===== src/rtl/xbar_port_arbiter_pkg.sv =====
`default_nettype none
// ============================================================================
// Module   : xbar_port_arbiter_pkg
// Purpose  : Shared state encodings and index helpers for the crossbar
//            per-port arbiter and the crossbar top.
// Revision : 1.0 - initial release
// ============================================================================
package xbar_port_arbiter_pkg;

    localparam logic [0:0] XBAR_ARB_UNLOCKED = 1'b0;
    localparam logic [0:0] XBAR_ARB_LOCKED   = 1'b1;

    typedef enum logic [0:0] {
        ST_UNLOCKED = XBAR_ARB_UNLOCKED,
        ST_LOCKED   = XBAR_ARB_LOCKED
    } xbar_arb_state_t;

    // Wraps at the source count, not at a power of two.
    function automatic logic [31:0] xbar_wrap_inc(input logic [31:0] idx,
                                                  input logic [31:0] count);
        logic [31:0] nxt;
        nxt = idx + 32'd1;
        return (nxt >= count) ? 32'd0 : nxt;
    endfunction

endpackage
`default_nettype wire


===== src/rtl/xbar_rr_pick.sv =====
`default_nettype none
// ============================================================================
// Module   : xbar_rr_pick
// Purpose  : Combinational rotating-priority encoder; first set request at or
//            after ptr, wrapping modulo S_DATA_COUNT.
// Revision : 1.0 - initial release
// ============================================================================
module xbar_rr_pick
    import xbar_port_arbiter_pkg::*;
#(
    parameter int S_DATA_COUNT = 5,
    parameter int T_ID___WIDTH = $clog2(S_DATA_COUNT)
) (
    input  logic [S_DATA_COUNT-1:0] req,
    input  logic [T_ID___WIDTH-1:0] ptr,
    output logic                    valid,
    output logic [S_DATA_COUNT-1:0] onehot,
    output logic [T_ID___WIDTH-1:0] idx
);

    logic                    w_valid;
    logic [S_DATA_COUNT-1:0] w_onehot;
    logic [T_ID___WIDTH-1:0] w_idx;
    logic [31:0]             w_cand;

    always_comb begin
        w_valid  = 1'b0;
        w_onehot = '0;
        w_idx    = '0;
        w_cand   = 32'(ptr);
        for (int i = 0; i < S_DATA_COUNT; i++) begin
            if (!w_valid && req[w_cand]) begin
                w_valid = 1'b1;
                w_idx   = T_ID___WIDTH'(w_cand);
            end
            w_cand = xbar_wrap_inc(w_cand, 32'(S_DATA_COUNT));
        end
        if (w_valid) begin
            w_onehot[w_idx] = 1'b1;
        end
    end

    assign valid  = w_valid;
    assign onehot = w_onehot;
    assign idx    = w_idx;

endmodule
`default_nettype wire


===== src/rtl/xbar_port_arbiter.sv =====
`default_nettype none
// ============================================================================
// Module   : xbar_port_arbiter
// Purpose  : Per-output-port packet arbiter: round-robin pick, grant held
//            from first beat through the last beat, zero-latency grant.
// Revision : 1.0 - initial release
// ============================================================================
module xbar_port_arbiter
    import xbar_port_arbiter_pkg::*;
#(
    parameter int S_DATA_COUNT = 5,
    parameter int T_ID___WIDTH = $clog2(S_DATA_COUNT)
) (
    input  logic                    clk,
    input  logic                    rst_n,
    input  logic [S_DATA_COUNT-1:0] req_i,
    input  logic [S_DATA_COUNT-1:0] last_i,
    input  logic                    ready_i,
    output logic [S_DATA_COUNT-1:0] grant_o,
    output logic [T_ID___WIDTH-1:0] grant_id_o,
    output logic                    grant_valid_o,
    output logic                    grant_last_o,
    output logic [S_DATA_COUNT-1:0] ready_o,
    output logic                    busy_o
);

    xbar_arb_state_t         r_state;
    xbar_arb_state_t         w_state_nxt;
    logic [T_ID___WIDTH-1:0] r_owner;
    logic [T_ID___WIDTH-1:0] w_owner_nxt;
    logic [T_ID___WIDTH-1:0] r_ptr;
    logic [T_ID___WIDTH-1:0] w_ptr_nxt;

    logic                    w_pick_valid;
    logic [S_DATA_COUNT-1:0] w_pick_onehot;
    logic [T_ID___WIDTH-1:0] w_pick_idx;

    logic [S_DATA_COUNT-1:0] w_grant;
    logic [T_ID___WIDTH-1:0] w_grant_id;
    logic                    w_grant_valid;
    logic                    w_grant_last;
    logic                    w_xfer;

    xbar_rr_pick #(
        .S_DATA_COUNT (S_DATA_COUNT),
        .T_ID___WIDTH (T_ID___WIDTH)
    ) u_rr_pick (
        .req    (req_i),
        .ptr    (r_ptr),
        .valid  (w_pick_valid),
        .onehot (w_pick_onehot),
        .idx    (w_pick_idx)
    );

    always_ff @(posedge clk) begin
        if (rst_n) begin
            r_state <= ST_UNLOCKED;
            r_owner <= '0;
            r_ptr   <= '0;
        end else begin
            r_state <= w_state_nxt;
            r_owner <= w_owner_nxt;
            r_ptr   <= w_ptr_nxt;
        end
    end

    always_comb begin
        w_grant       = '0;
        w_grant_id    = '0;
        w_grant_valid = 1'b0;
        w_state_nxt   = r_state;
        w_owner_nxt   = r_owner;
        w_ptr_nxt     = r_ptr;

        // While locked the owner keeps the mux even if it stops requesting.
        if (r_state == ST_LOCKED) begin
            w_grant[r_owner] = 1'b1;
            w_grant_id       = r_owner;
            w_grant_valid    = req_i[r_owner];
        end else begin
            w_grant       = w_pick_onehot;
            w_grant_id    = w_pick_idx;
            w_grant_valid = w_pick_valid;
        end

        w_grant_last = last_i[w_grant_id] & w_grant_valid;
        w_xfer       = w_grant_valid & ready_i;

        if (w_xfer) begin
            if (w_grant_last) begin
                w_state_nxt = ST_UNLOCKED;
                w_ptr_nxt   = T_ID___WIDTH'(xbar_wrap_inc(32'(w_grant_id), 32'(S_DATA_COUNT)));
            end else begin
                w_state_nxt = ST_LOCKED;
                w_owner_nxt = w_grant_id;
            end
        end
    end

    assign grant_o       = w_grant;
    assign grant_id_o    = w_grant_id;
    assign grant_valid_o = w_grant_valid;
    assign grant_last_o  = w_grant_last;
    assign ready_o       = w_grant & {S_DATA_COUNT{ready_i}};
    assign busy_o        = (r_state == ST_LOCKED);

endmodule
`default_nettype wire


===== config.mk =====
export PLATFORM = asap7
export DESIGN_NAME = xbar_port_arbiter
export DESIGN_NICKNAME = d
export VERILOG_FILES = /design/src/rtl/xbar_port_arbiter_pkg.sv /design/src/rtl/xbar_rr_pick.sv /design/src/rtl/xbar_port_arbiter.sv
export SDC_FILE = /design/constraint.sdc
export NUM_CORES = 1
export LEC_CHECK = 0
export BUFFER_PORTS_ARGS = -buffer_cell BUFx2_ASAP7_75t_R
export CAP_MARGIN = 25
export CORE_MARGIN = 1.5
export CORE_UTILIZATION = 60
export CORNER = WC
export DETAILED_ROUTE_END_ITERATION = 7
export GPL_TIMING_DRIVEN = 0
export PLACE_DENSITY = 0.9
export SETUP_SLACK_MARGIN = 10.0
export SYNTH_ARGS = -nofsm -noshare
export SYNTH_HDL_FRONTEND = slang
export SYNTH_SLANG_ARGS = --single-unit

===== constraint.sdc =====
# times in ps, capacitances in fF
create_clock -name clk -period 1310 [get_ports clk]
set_clock_uncertainty 5 [all_clocks]
set_input_delay 65.5 -clock clk [delete_from_list [all_inputs] [get_ports clk]]
set_output_delay 65.5 -clock clk [all_outputs]
set_load 5 [all_outputs]

===== asap7_excerpts/config.mk =====
# Some lines of asap7/config.mk
# A value set with ?= is a default, which the design's own settings replace.
export DONT_USE_CELLS          = *x1p*_ASAP7* *xp*_ASAP7*
export DONT_USE_CELLS          += SDF* ICG*
export IO_PLACER_H             ?= M4
export IO_PLACER_V             ?= M5
export MIN_ROUTING_LAYER       ?= M2
export MIN_CLK_ROUTING_LAYER   ?= M4
export MAX_ROUTING_LAYER       ?= M7

===== asap7_excerpts/tech.lef =====
# Some lines of asap7/lef/asap7_tech_1x_201209.lef
LAYER M1
  TYPE ROUTING ;
  DIRECTION VERTICAL ;
  PITCH 0.036 ;
  WIDTH 0.018 ;
END M1
LAYER M2
  TYPE ROUTING ;
  DIRECTION HORIZONTAL ;
  WIDTH 0.018 ;
  PITCH 0.045 0.036 ;
END M2
LAYER M3
  TYPE ROUTING ;
  DIRECTION VERTICAL ;
  PITCH 0.036 ;
  WIDTH 0.018 ;
END M3
LAYER M4
  TYPE ROUTING ;
  DIRECTION HORIZONTAL ;
  PITCH 0.048 ;
  WIDTH 0.024 ;
END M4
LAYER M5
  TYPE ROUTING ;
  DIRECTION VERTICAL ;
  PITCH 0.048 ;
  WIDTH 0.024 ;
END M5
LAYER M6
  TYPE ROUTING ;
  DIRECTION HORIZONTAL ;
  PITCH 0.064 ;
  WIDTH 0.032 ;
END M6
LAYER M7
  TYPE ROUTING ;
  DIRECTION VERTICAL ;
  PITCH 0.064 ;
  WIDTH 0.032 ;
  TYPE ROUTING ;
  DIRECTION VERTICAL ;
END M7
# Some lines of asap7/lef/asap7sc7p5t_28_R_1x_220121a.lef
SITE asap7sc7p5t
  CLASS CORE ;
  SIZE 0.054 BY 0.270 ;
END asap7sc7p5t

===== asap7_excerpts/setRC.tcl =====
# Some lines of asap7/setRC.tcl
# Resistance in kohm and capacitance in fF, per um of wire. Final timing uses extracted values instead.
set_layer_rc -layer M2 -resistance 4.62311E-02 -capacitance 1.84542E-01
set_layer_rc -layer M3 -resistance 3.63251E-02 -capacitance 1.53955E-01
set_layer_rc -layer M4 -resistance 2.03083E-02 -capacitance 1.89434E-01
set_layer_rc -layer M5 -resistance 1.93005E-02 -capacitance 1.71593E-01
set_layer_rc -layer M6 -resistance 1.18619E-02 -capacitance 1.76146E-01
set_layer_rc -layer M7 -resistance 1.25311E-02 -capacitance 1.47030E-01
set_wire_rc -signal -resistance 3.23151E-02 -capacitance 1.73323E-01
set_wire_rc -clock -resistance 5.13971E-02 -capacitance 1.44549E-01

===== asap7_excerpts/cells.lib =====
/* Parts of the Liberty data used for synthesis and timing (excerpt, values as in the source).
   Cells: for some kinds of gate, the type with the most instances after synthesis of run 1. Some
   cells of the worst setup path after synthesis of run 1 are included. Some of that path's arcs
   have their delay table, with only the index points near the path's slews and loads. Of an arc's
   conditions, only those that set its delay on the path are kept. Units and nominal conditions, the
   same in each file, are given once. Everything else is left out. */
/* asap7/lib/NLDM/asap7sc7p5t_AO_RVT_SS_nldm_211120.lib.gz */
library (asap7sc7p5t_AO_RVT_SS_nldm_211120) {
  delay_model : table_lookup;
  capacitive_load_unit (1,ff);
  leakage_power_unit : "1pW";
  time_unit : "1ps";
  voltage_unit : "1V";
  input_threshold_pct_fall : 50;
  input_threshold_pct_rise : 50;
  nom_temperature : 100;
  nom_voltage : 0.63;
  output_threshold_pct_fall : 50;
  output_threshold_pct_rise : 50;
  slew_lower_threshold_pct_fall : 10;
  slew_lower_threshold_pct_rise : 10;
  slew_upper_threshold_pct_fall : 90;
  slew_upper_threshold_pct_rise : 90;
  operating_conditions (PVT_0P63V_100C) {
    process : 1;
    temperature : 100;
    voltage : 0.63;
  }
  lu_table_template (delay_template_7x7_x1) {
    variable_1 : input_net_transition;
    variable_2 : total_output_net_capacitance;
  }
  cell (AOI211x1_ASAP7_75t_R) {
    area : 0.17496;
    pin (Y) {
      direction : output;
      function : "(!A1 * !B * !C) + (!A2 * !B * !C)";
      timing () {
        related_pin : "A1";
        timing_sense : negative_unate;
        timing_type : combinational;
        cell_fall (delay_template_7x7_x1) {
          index_1 ("20, 40");
          index_2 ("1.44, 2.88");
          values ( \
            "30.4087, 43.3054", \
            "35.7462, 48.6161" \
          );
        }
      }
    }
    pin (A1) {
      direction : input;
      capacitance : 0.760731;
      rise_capacitance : 0.758134;
      fall_capacitance : 0.760731;
    }
    pin (A2) {
      direction : input;
      capacitance : 0.842862;
      rise_capacitance : 0.833361;
      fall_capacitance : 0.842862;
    }
    pin (B) {
      direction : input;
      capacitance : 0.820116;
      rise_capacitance : 0.811382;
      fall_capacitance : 0.820116;
    }
    pin (C) {
      direction : input;
      capacitance : 0.904409;
      rise_capacitance : 0.904409;
      fall_capacitance : 0.901558;
    }
  }
}
/* asap7/lib/NLDM/asap7sc7p5t_INVBUF_RVT_SS_nldm_220122.lib.gz */
library (asap7sc7p5t_INVBUF_RVT_SS_nldm_211120) {
  cell (INVx1_ASAP7_75t_R) {
    area : 0.04374;
    leakage_power () {
      value : 707.158;
    }
    pin (Y) {
      direction : output;
      function : "!A";
    }
    pin (A) {
      direction : input;
      capacitance : 0.578766;
      rise_capacitance : 0.578766;
      fall_capacitance : 0.578112;
    }
  }
}
/* asap7/lib/NLDM/asap7sc7p5t_OA_RVT_SS_nldm_211120.lib.gz */
library (asap7sc7p5t_OA_RVT_SS_nldm_211120) {
  lu_table_template (delay_template_7x7_x1) {
    variable_1 : input_net_transition;
    variable_2 : total_output_net_capacitance;
  }
  cell (OA211x2_ASAP7_75t_R) {
    area : 0.11664;
    leakage_power () {
      value : 2244.72;
    }
    pin (Y) {
      direction : output;
      function : "(A1 * B * C) + (A2 * B * C)";
      timing () {
        related_pin : "B";
        timing_sense : positive_unate;
        timing_type : combinational;
        when : "(A1 * !A2 * C)";
        cell_rise (delay_template_7x7_x1) {
          index_1 ("10, 20, 40");
          index_2 ("1.44, 2.88");
          values ( \
            "40.259, 46.7814", \
            "42.9015, 49.4173", \
            "48.0849, 54.5806" \
          );
        }
      }
    }
    pin (A1) {
      direction : input;
      capacitance : 0.452518;
      rise_capacitance : 0.450054;
      fall_capacitance : 0.452518;
    }
    pin (A2) {
      direction : input;
      capacitance : 0.481403;
      rise_capacitance : 0.481403;
      fall_capacitance : 0.480953;
    }
    pin (B) {
      direction : input;
      capacitance : 0.364942;
      rise_capacitance : 0.364942;
      fall_capacitance : 0.359935;
    }
    pin (C) {
      direction : input;
      capacitance : 0.375156;
      rise_capacitance : 0.375156;
      fall_capacitance : 0.368269;
    }
  }
}
/* asap7/lib/NLDM/asap7sc7p5t_SIMPLE_RVT_SS_nldm_211120.lib.gz */
library (asap7sc7p5t_SIMPLE_RVT_SS_nldm_211120) {
  lu_table_template (delay_template_7x7_x1) {
    variable_1 : input_net_transition;
    variable_2 : total_output_net_capacitance;
  }
  cell (AND2x2_ASAP7_75t_R) {
    area : 0.08748;
    leakage_power () {
      value : 2258.46;
    }
    pin (Y) {
      direction : output;
      function : "(A * B)";
    }
    pin (A) {
      direction : input;
      capacitance : 0.447496;
      rise_capacitance : 0.447496;
      fall_capacitance : 0.437154;
    }
    pin (B) {
      direction : input;
      capacitance : 0.490388;
      rise_capacitance : 0.489888;
      fall_capacitance : 0.490388;
    }
  }
  cell (AND3x2_ASAP7_75t_R) {
    area : 0.10206;
    pin (Y) {
      direction : output;
      function : "(A * B * C)";
      timing () {
        related_pin : "A";
        timing_sense : positive_unate;
        timing_type : combinational;
        cell_rise (delay_template_7x7_x1) {
          index_1 ("20, 40");
          index_2 ("1.44, 2.88");
          values ( \
            "43.343, 49.9639", \
            "49.6849, 56.2925" \
          );
        }
      }
    }
    pin (A) {
      direction : input;
      capacitance : 0.548068;
      rise_capacitance : 0.547896;
      fall_capacitance : 0.548068;
    }
    pin (B) {
      direction : input;
      capacitance : 0.509482;
      rise_capacitance : 0.509482;
      fall_capacitance : 0.499963;
    }
    pin (C) {
      direction : input;
      capacitance : 0.542222;
      rise_capacitance : 0.542222;
      fall_capacitance : 0.531635;
    }
  }
  cell (NAND2x1_ASAP7_75t_R) {
    area : 0.08748;
    leakage_power () {
      value : 1019.9;
    }
    pin (Y) {
      direction : output;
      function : "(!A) + (!B)";
    }
    pin (A) {
      direction : input;
      capacitance : 0.924899;
      rise_capacitance : 0.924899;
      fall_capacitance : 0.89242;
    }
    pin (B) {
      direction : input;
      capacitance : 0.924444;
      rise_capacitance : 0.924352;
      fall_capacitance : 0.924444;
    }
  }
  cell (OR2x6_ASAP7_75t_R) {
    area : 0.17496;
    pin (Y) {
      direction : output;
      function : "(A) + (B)";
      timing () {
        related_pin : "A";
        timing_sense : positive_unate;
        timing_type : combinational;
        cell_rise (delay_template_7x7_x1) {
          index_1 ("40, 80");
          index_2 ("2.88, 5.76, 11.52");
          values ( \
            "39.6048, 43.7347, 50.7626", \
            "51.3959, 55.7269, 62.9268" \
          );
        }
      }
    }
    pin (A) {
      direction : input;
      capacitance : 0.949366;
      rise_capacitance : 0.949366;
      fall_capacitance : 0.948624;
    }
    pin (B) {
      direction : input;
      capacitance : 0.935059;
      rise_capacitance : 0.919841;
      fall_capacitance : 0.935059;
    }
  }
}

Cells and area after synthesis of run 1, for the excerpt's cell types
{"cell_type": "AND2x2", "count": 18, "total_area_um2": 1.575}
{"cell_type": "INVx1", "count": 15, "total_area_um2": 0.656}
{"cell_type": "OA211x2", "count": 11, "total_area_um2": 1.283}
{"cell_type": "NAND2x1", "count": 9, "total_area_um2": 0.787}
{"cell_type": "AOI211x1", "count": 3, "total_area_um2": 0.525}
{"cell_type": "OR2x6", "count": 1, "total_area_um2": 0.175}
{"cell_type": "AND3x2", "count": 1, "total_area_um2": 0.102}
{"cell_type": "other types (35)", "count": 122, "total_area_um2": 15.513}
{"cell_type": "total", "count": 180, "total_area_um2": 20.616}

Cell delays on the worst setup path before layout of run 1
OpenSTA, ideal clock, no wires.
{"block": "synth_path_start", "path_kind": "reg-to-reg", "launch_clock_arrival_ps": 0.0}
{"cell_type": "DFFHQNx1", "pins": "CLK to QN", "edge_in_out": "rise to fall", "in_slew_ps": 0.0, "fanout": 4, "load_cap_fF": 3.62, "cell_delay_ps": 93.4, "t_out_ps": 93.4}
{"cell_type": "BUFx6f", "pins": "A to Y", "edge_in_out": "fall to fall", "in_slew_ps": 61.8, "fanout": 10, "load_cap_fF": 6.63, "cell_delay_ps": 45.6, "t_out_ps": 139.0}
{"cell_type": "AND2x4", "pins": "B to Y", "edge_in_out": "fall to fall", "in_slew_ps": 20.3, "fanout": 4, "load_cap_fF": 2.33, "cell_delay_ps": 31.6, "t_out_ps": 170.7}
{"cell_type": "OA21x2", "pins": "B to Y", "edge_in_out": "fall to fall", "in_slew_ps": 13.8, "fanout": 1, "load_cap_fF": 0.51, "cell_delay_ps": 25.1, "t_out_ps": 195.8}
{"cell_type": "OR4x2", "pins": "C to Y", "edge_in_out": "fall to fall", "in_slew_ps": 13.3, "fanout": 6, "load_cap_fF": 5.37, "cell_delay_ps": 88.4, "t_out_ps": 284.2}
{"cell_type": "NAND2x2", "pins": "A to Y", "edge_in_out": "fall to rise", "in_slew_ps": 48.9, "fanout": 4, "load_cap_fF": 2.77, "cell_delay_ps": 34.5, "t_out_ps": 318.7}
{"cell_type": "AND3x2", "pins": "A to Y", "edge_in_out": "rise to rise", "in_slew_ps": 38.3, "fanout": 3, "load_cap_fF": 2.47, "cell_delay_ps": 53.8, "t_out_ps": 372.6}
{"cell_type": "AOI211x1", "pins": "A1 to Y", "edge_in_out": "rise to fall", "in_slew_ps": 30.3, "fanout": 3, "load_cap_fF": 1.45, "cell_delay_ps": 33.2, "t_out_ps": 405.8}
{"cell_type": "AO21x2", "pins": "B to Y", "edge_in_out": "fall to fall", "in_slew_ps": 45.2, "fanout": 4, "load_cap_fF": 4.12, "cell_delay_ps": 57.2, "t_out_ps": 463.0}
{"cell_type": "INVx5", "pins": "A to Y", "edge_in_out": "fall to rise", "in_slew_ps": 31.7, "fanout": 5, "load_cap_fF": 7.86, "cell_delay_ps": 24.3, "t_out_ps": 487.3}
{"cell_type": "AND5x2", "pins": "E to Y", "edge_in_out": "rise to rise", "in_slew_ps": 30.3, "fanout": 5, "load_cap_fF": 4.82, "cell_delay_ps": 76.0, "t_out_ps": 563.3}
{"cell_type": "OR2x6", "pins": "A to Y", "edge_in_out": "rise to rise", "in_slew_ps": 49.2, "fanout": 4, "load_cap_fF": 3.43, "cell_delay_ps": 43.1, "t_out_ps": 606.4}
{"cell_type": "OR3x1", "pins": "C to Y", "edge_in_out": "rise to rise", "in_slew_ps": 18.8, "fanout": 1, "load_cap_fF": 0.36, "cell_delay_ps": 23.0, "t_out_ps": 629.4}
{"cell_type": "OA211x2", "pins": "B to Y", "edge_in_out": "rise to rise", "in_slew_ps": 13.9, "fanout": 1, "load_cap_fF": 1.12, "cell_delay_ps": 39.8, "t_out_ps": 669.3}
{"cell_type": "BUFx6f", "pins": "A to Y", "edge_in_out": "rise to rise", "in_slew_ps": 20.9, "fanout": 1, "load_cap_fF": 0.52, "cell_delay_ps": 23.3, "t_out_ps": 692.6}
{"block": "synth_capture", "t_arrival_ps": 692.6, "required_time_ps": 1278.1, "setup_slack_ps": 585.6}

==> metrics, run 1 <==
run status finished clean; dpl hpwl just under 400 um; Post-Syn Area roughly 21 sq um; final worst path period need between 800 and 900 ps; DRC 0; WL M4 between 50 and 60 um; Starting Density 0.623; ANT cells 0; Net Count, Synth just under 200; PortBufs 28; drt first-iter violations 77; Hold Crit Class input pin to flop; later-pin clock latency in the skew report about 54 ps; Setup Buffers After CTS 0; final hold slack between 50 and 60 ps; DRT M2 WL roughly 180 um; Nets around 230; die boundary width between 8 and 9 um; Seq/Total Area, Yosys 0.0990; RSZ-0062 raised after global routing no; Clock transition at path regs 23 ps; vias 1882; first-pass GRT wire length a little over 800 um; WL final 494 um; TritonCTS Buffers 3; routed vias/inst between 7 and 8; synthesis-to-layout area growth 17.3%; CTS tree built; I/O pins 29; clock root buffer BUFx2; final hold violation count 0; Max Fclk between 1000 and 1500 MHz; vias in the first global route between 1.5k and 2k; cts repair resizes 0; CP required 1240 ps; H-Tree Depth 1; DR top layer M5; largest net degree at the start of global routing 11; CP Launch Type flop; gpl congestion just over 0.5; fin crit share 0.624; Site Rows 21; Yosys Warn Count 1; M3 routed WL 243 um; # fillers roughly 170; crit end category output port; Synth cell types 42; clk buf depth 2; Worst Tran Pin Value between 90 and 100 ps; Die H around 8.9 um; overall fraction of global-route tracks in use 0.0771; final setup fails 0; Post-CTS Hold Fix Bufs 0; share of post-route cells with drive strength above 1 0.524; Routed wire per std cell just under 2 um; CORE AREA 33.1 sq um; clk sinks 7; die area 78.5 sq um; CP max FO 10; MaxCap Viol Count 0; gr ovfl total 0; Yosys reg bits 7; Slew HR 0.717; max-slew violation count 0; CP arrival between 700 and 800 ps; Avg Inst Size Synth between 0.1 and 0.15 sq um; setup TNS after final layout 0 ps; crit path kind flop to output port; DRT Pass-1 Iters 4; Post-Syn Instances 180; number of nets with antenna violations after routing 0
-- through the flow --
step / utilization / worst slack (ps) / instance area [sq um] / cells
detailed placement: 0.722 / 558 / 23.9 / 250
CTS: 0.731 / 501 / 24.2 / 254
finish: 0.731 / 493 / 24.2 / 254
global placement: 0.722 / 567 / 23.9 / 250
floorplan: - / 586 / 20.6 / 180
global route: 0.731 / 481 / 24.2 / 254
-- worst max-delay path, cell delays in order, from the launching register on --
cell and delay [ps]:
DFFHQNx1 96, BUFx6f 44, AND2x4 31, AO21x2 51, AOI22x1 43, AND4x2 78
AND3x2 58, AOI211x1 40, AO21x2 61, OA211x2 69, BUFx6f 38, OA21x2 38
BUFx2 41
-- synthesized netlist by cell type (all sizes together) --
| master | n | area (sq um) |
|---|---|---|
| OA31 | 4 | 0.875 |
| AO33 | 1 | 0.146 |
| DFFHQN | 7 | 2.04 |
| NAND3 | 4 | 0.642 |
| NAND2 | 10 | 0.933 |
| OA21 | 10 | 1.02 |
| AO221 | 1 | 0.146 |
| AOI22 | 2 | 0.292 |
| AOI211 | 3 | 0.525 |
| BUF | 13 | 1.47 |
| INV | 19 | 0.948 |
| AND5 | 1 | 0.292 |
| OA33 | 1 | 0.146 |
| OAI21 | 8 | 0.933 |
| NOR2 | 4 | 0.408 |
| AO21 | 10 | 0.904 |
| OR4 | 6 | 0.627 |
| AO211 | 2 | 0.467 |
| OR2 | 4 | 0.437 |
| OR3 | 7 | 0.612 |
| AO22 | 1 | 0.131 |
| OA211 | 11 | 1.28 |
| AND2 | 20 | 1.87 |
| AND3 | 11 | 0.977 |
| AO32 | 3 | 0.350 |
| NOR3 | 5 | 0.802 |
| XNOR2 | 1 | 0.160 |
| AND4 | 8 | 0.831 |
| AOI21 | 3 | 0.350 |
-- sequential cells by signal, summed over array words and instances, names as in the netlist --
signal / count
busy_o: 1
r_owner: 3
r_ptr: 3
-- logic make-up after synthesis --
| family | after synthesis | share of synthesized area |
|---|---|---|
| AO/OA/AOI/OAI | 60 | 0.367 |
| XOR/XNOR | 1 | 0.00778 |
| buffers and inverters | 32 | 0.117 |
| flip-flops | 7 | 0.0990 |
| AND/OR/NAND/NOR | 80 | 0.409 |
-- layer usage --
layer | global-route usage | vias up
M1 | - | 726
M2 | 0.181 | 981
M3 | 0.158 | 156
M4 | 0.0152 | 19
M5 | 0.0156 | 0
M6 | 0 | 0
M7 | 0 | -
-- final timing paths --
path | startpoint | to | slack (ps) | cells past startpoint
worst max-delay path | r_ptr[1] | grant_last_o | 493 | 12
worst min-delay path | rst_n | busy_o | 57 | 3
worst max register to register | r_ptr[1] | r_owner[0] | 552 | 14
worst min register to register | r_ptr[0] | r_ptr[0] | 164 | 3
-- final cells by class --
class	instances	area [sq um]	area share
well taps	42	1.22	0.0507
clock buffers	4	0.292	0.0121
repair buffers	28	2.04	0.0844
plain buffers	13	1.47	0.0609
inverters	19	0.948	0.0392
flip-flops and latches	7	2.04	0.0844
multi-input cells	141	16.2	0.668
-- placed cells by master (no fill, tap or decap), types with 8 or more instances in the layout --
cell / instances
BUFx2: 37
AND2x2: 18
INVx1: 15
OA211x2: 11
AND3x1: 10
OA21x2: 10
NAND2x1: 9
AO21x1: 8
OAI21x1: 8
Power of run 1 is not shown: default switching activity piles up to over one toggle a cycle in this logic, so the estimate is an artifact.
==> run 2: changes to the inputs <==
- ABC_AREA: unset -> 1
- CORE_UTILIZATION: 60 -> 53
- PLACE_DENSITY: 0.9 -> 0.84
- clock period: 1310 -> 683 ps (I/O delays scaled with it)
==> run 2 against run 1 <==
Against the previous run:
- the flow now finishes with violations (negative setup slack)
- wire length rose by 19%
- critical path depth rose by 6
- non-clock buffer count rose by 29
- cell area rose by 32%
- count of clock-buffer cells in the layout did not move
==> metrics, run 2 <==
synthesis-to-layout area growth 33.9% (was 17.3%); area share of the largest cell type after synthesis 0.142 (was 0.0990); most frequent cells in the layout BUFx2, INVx1, AOI21x1, OAI21x1, NOR2x1 (was BUFx2, AND2x2, INVx1, OA211x2); failing checks negative setup slack; gpl congestion 0.513 (was 0.516); Net Count, Synth 241 (was 193); Avg Inst Size Synth 0.104 sq um (was 0.115 sq um); later-pin clock latency in the skew report 56 ps (was 54 ps); final setup fails 17 (was 0); clk sinks 7 (unchanged); RSZ-0062 raised after global routing yes (was no); area leader, netlist AOI21x1 (was DFFHQNx1); WL final 589 um (was 494 um); Yosys Warn Count 1 (unchanged); register area 2.04 sq um (unchanged); Crit-path slowest cell DFFHQNx1 (unchanged); final worst path period need 749 ps; Post-Syn Area 23.8 sq um (was 20.6 sq um); dpl hpwl 397 um (was 398 um); crit end category output port (unchanged); Worst Min Path Start rst_n (unchanged); TritonCTS Buffers 3 (unchanged); DRC 0 (unchanged); Slew HR 0.660 (was 0.717); first-pass GRT wire length 882 um (was 806 um); dominant synthesized flop cell DFFHQNx1 (unchanged); reg2reg path depth 18 (was 14); max-slew violation count 0 (unchanged); RR Startpoint r_ptr[0] (was r_ptr[1]); routed vias/inst 6.39 (was 7.41); Starting Density 0.553 (was 0.623); H-Tree Depth 1 (unchanged); Hold Path Depth 2 (was 3); top-count cell post-synth INVx1 (was AND2x2); CP cell instances BUFx12, BUFx12f, OAI21x1, NOR2x2, NOR2x1, OAI21x1, OAI21x1, INVx2, NOR2x2, NAND3x1, NAND2x1, AOI21x1, NAND2x2, NOR3x2, INVx2, NAND2x2, AND2x4, BUFx6f (was BUFx6f, AND2x4, AO21x2, AOI22x1, AND4x2, AND3x2, AOI211x1, AO21x2, OA211x2, BUFx6f, OA21x2, BUFx2); Clock transition at path regs 26 ps (was 23 ps); CP Launch Type flop (unchanged); die boundary width 9.70 um (was 8.86 um); PortBufs 26 (was 28); Switching Share 0.532; number of nets with antenna violations after routing 0 (unchanged); CP required 644 ps (was 1240 ps); Synth area leaders AOI21x1, OAI21x1, NOR2x1 (was DFFHQNx1, AND2x2, OA211x2); vias 2160 (was 1882); P_leak between 400 and 500 nW; Post-Syn Instances 228 (was 180); Synth cell types 28 (was 42); Max rail drop VDD ~2.5 mV; Worst Tran Pin Value 109 ps (was 90.5 ps); share of power burned in registers 0.051; Site Rows 24 (was 21); CP max FO 8 (was 10); Yosys reg bits 7 (unchanged); final hold violation count 0 (unchanged); Routed wire per std cell 1.74 um (was 1.94 um); Async SR Flop Fraction 0 (unchanged); MaxCap Viol Count 0 (unchanged); vias in the first global route 2013 (was 1727); Post-CTS Hold Fix Bufs 0 (unchanged); DRT Pass-1 Iters 4 (unchanged); die area 94.1 sq um (was 78.5 sq um); Seq/Total Area, Yosys 0.0857 (was 0.0990); clk buf depth 2 (unchanged); clock root buffer BUFx2 (unchanged); fin crit share 1.10; ANT cells 0 (unchanged); Die H 9.70 um (was 8.86 um); drt first-iter violations 19 (was 77); Max Fclk between 1000 and 1500 MHz; Hold Crit Class input pin to flop (unchanged); Stages on worst setup path 18 (was 12); FF-to-FF setup slack -36 ps (was 552 ps); crit path from r_ptr[0] (was r_ptr[1]); Design Area, Final 31.9 sq um (was 24.2 sq um); power share of the clock group 0.023; CTS tree built (unchanged); Internal Power 0.000171 W; CP max stage delay 81 ps (was 96 ps); most used cell, CP OAI21x1; I/O pins 29 (unchanged); Power Density between 10000 and 15000 nW/um^2; CP bufs+invs 5 (was 3); overall fraction of global-route tracks in use 0.0685 (was 0.0771); share of post-route cells with drive strength above 1 0.421 (was 0.524); NetSw ~0.0002 W; largest net degree at the start of global routing 11 (unchanged); # fillers 202 (was 171); worst setup margin -65.6 ps (was 493 ps); Synth top cells by count INVx1, AOI21x1, OAI21x1, NOR2x1, NAND2x1 (was AND2x2, INVx1, OA211x2, AND3x1, OA21x2); gr ovfl total 0 (unchanged); crit path kind flop to output port (unchanged); CP arrival 709 ps (was 747 ps); run status finished, violations left (was finished clean); final core occ 0.741 (was 0.731); area of the multi-input gates 18.8 sq um (was 16.2 sq um); commonest non-fill, non-tap cell in the layout BUFx2 (unchanged); CORE AREA 43.0 sq um (was 33.1 sq um); Nets 304 (was 226); CP top delay family simple AND/OR/NAND/NOR gates (was compound AO/OA/AOI/OAI gates); combinational share of power 0.927; Cell Area, Placed 27.3 sq um (was 23.9 sq um)
==> run 2: cells by family after synthesis <==
family	Yosys count	synth area share
buf+inv	55	0.148
simple gates	93	0.417
flops	7	0.0857
compound gates	73	0.350
==> run 2: layer usage <==
metal	vias to the layer above	track usage	wire [um]
M7	-	0	0
M6	0	0	0
M5	0	0.0187	27
M4	33	0.0151	47
M3	118	0.145	315
M2	1150	0.149	198
M1	859	-	-
==> run 2: area by class of cell <==
class,instances,area share
sequential,7,0.0640
clock buffer,4,0.00914
buffer,10,0.0407
timing repair buffer,60,0.184
inverter,43,0.0695
multi-input combinational,166,0.589
tap,48,0.0439
==> run 2: what timing repair did <==
action / 4_1_cts / 5_1_grt
setup buffers: 25 / 11
pin swaps: 29 / 19
setup endpoints to repair: 20 / 22
gates resized for setup: 36 / 27
==> run 2: through the flow <==
| step | TNS, ps | cells | setup slack [ps] | hold WS (ps) | total power [W] |
|---|---|---|---|---|---|
| after floorplan | -43.2 | 228 | -8.99 | 58.4 | 0.000238 |
| after global placement | -386 | 302 | -67.4 | 68.6 | 0.000272 |
| after detailed placement | -408 | 302 | -69.7 | 69.8 | 0.000274 |
| after CTS | -387 | 330 | -58.0 | 8.50 | 0.000341 |
| after global routing | -876 | 338 | -87.7 | 6.88 | 0.000380 |
| final | -519 | 338 | -65.6 | 7.98 | 0.000367 |
==> run 2: worst paths after layout <==
kind | endpoint
setup / recovery | grant_last_o
hold / removal | r_owner[1]
setup reg to reg | r_ptr[2]
hold reg to reg | r_ptr[1]
==> run 2: power groups by stage <==
stage                Clock (W)  Sequential (W)  Combinational (W)
floorplan                    0       0.0000184           0.000219
global placement             0       0.0000188           0.000254
detailed placement           0       0.0000189           0.000255
CTS                 0.00000796       0.0000185           0.000314
global route        0.00000861       0.0000188           0.000353
finish              0.00000831       0.0000186           0.000340
Power figures use the tool's default switching activity.
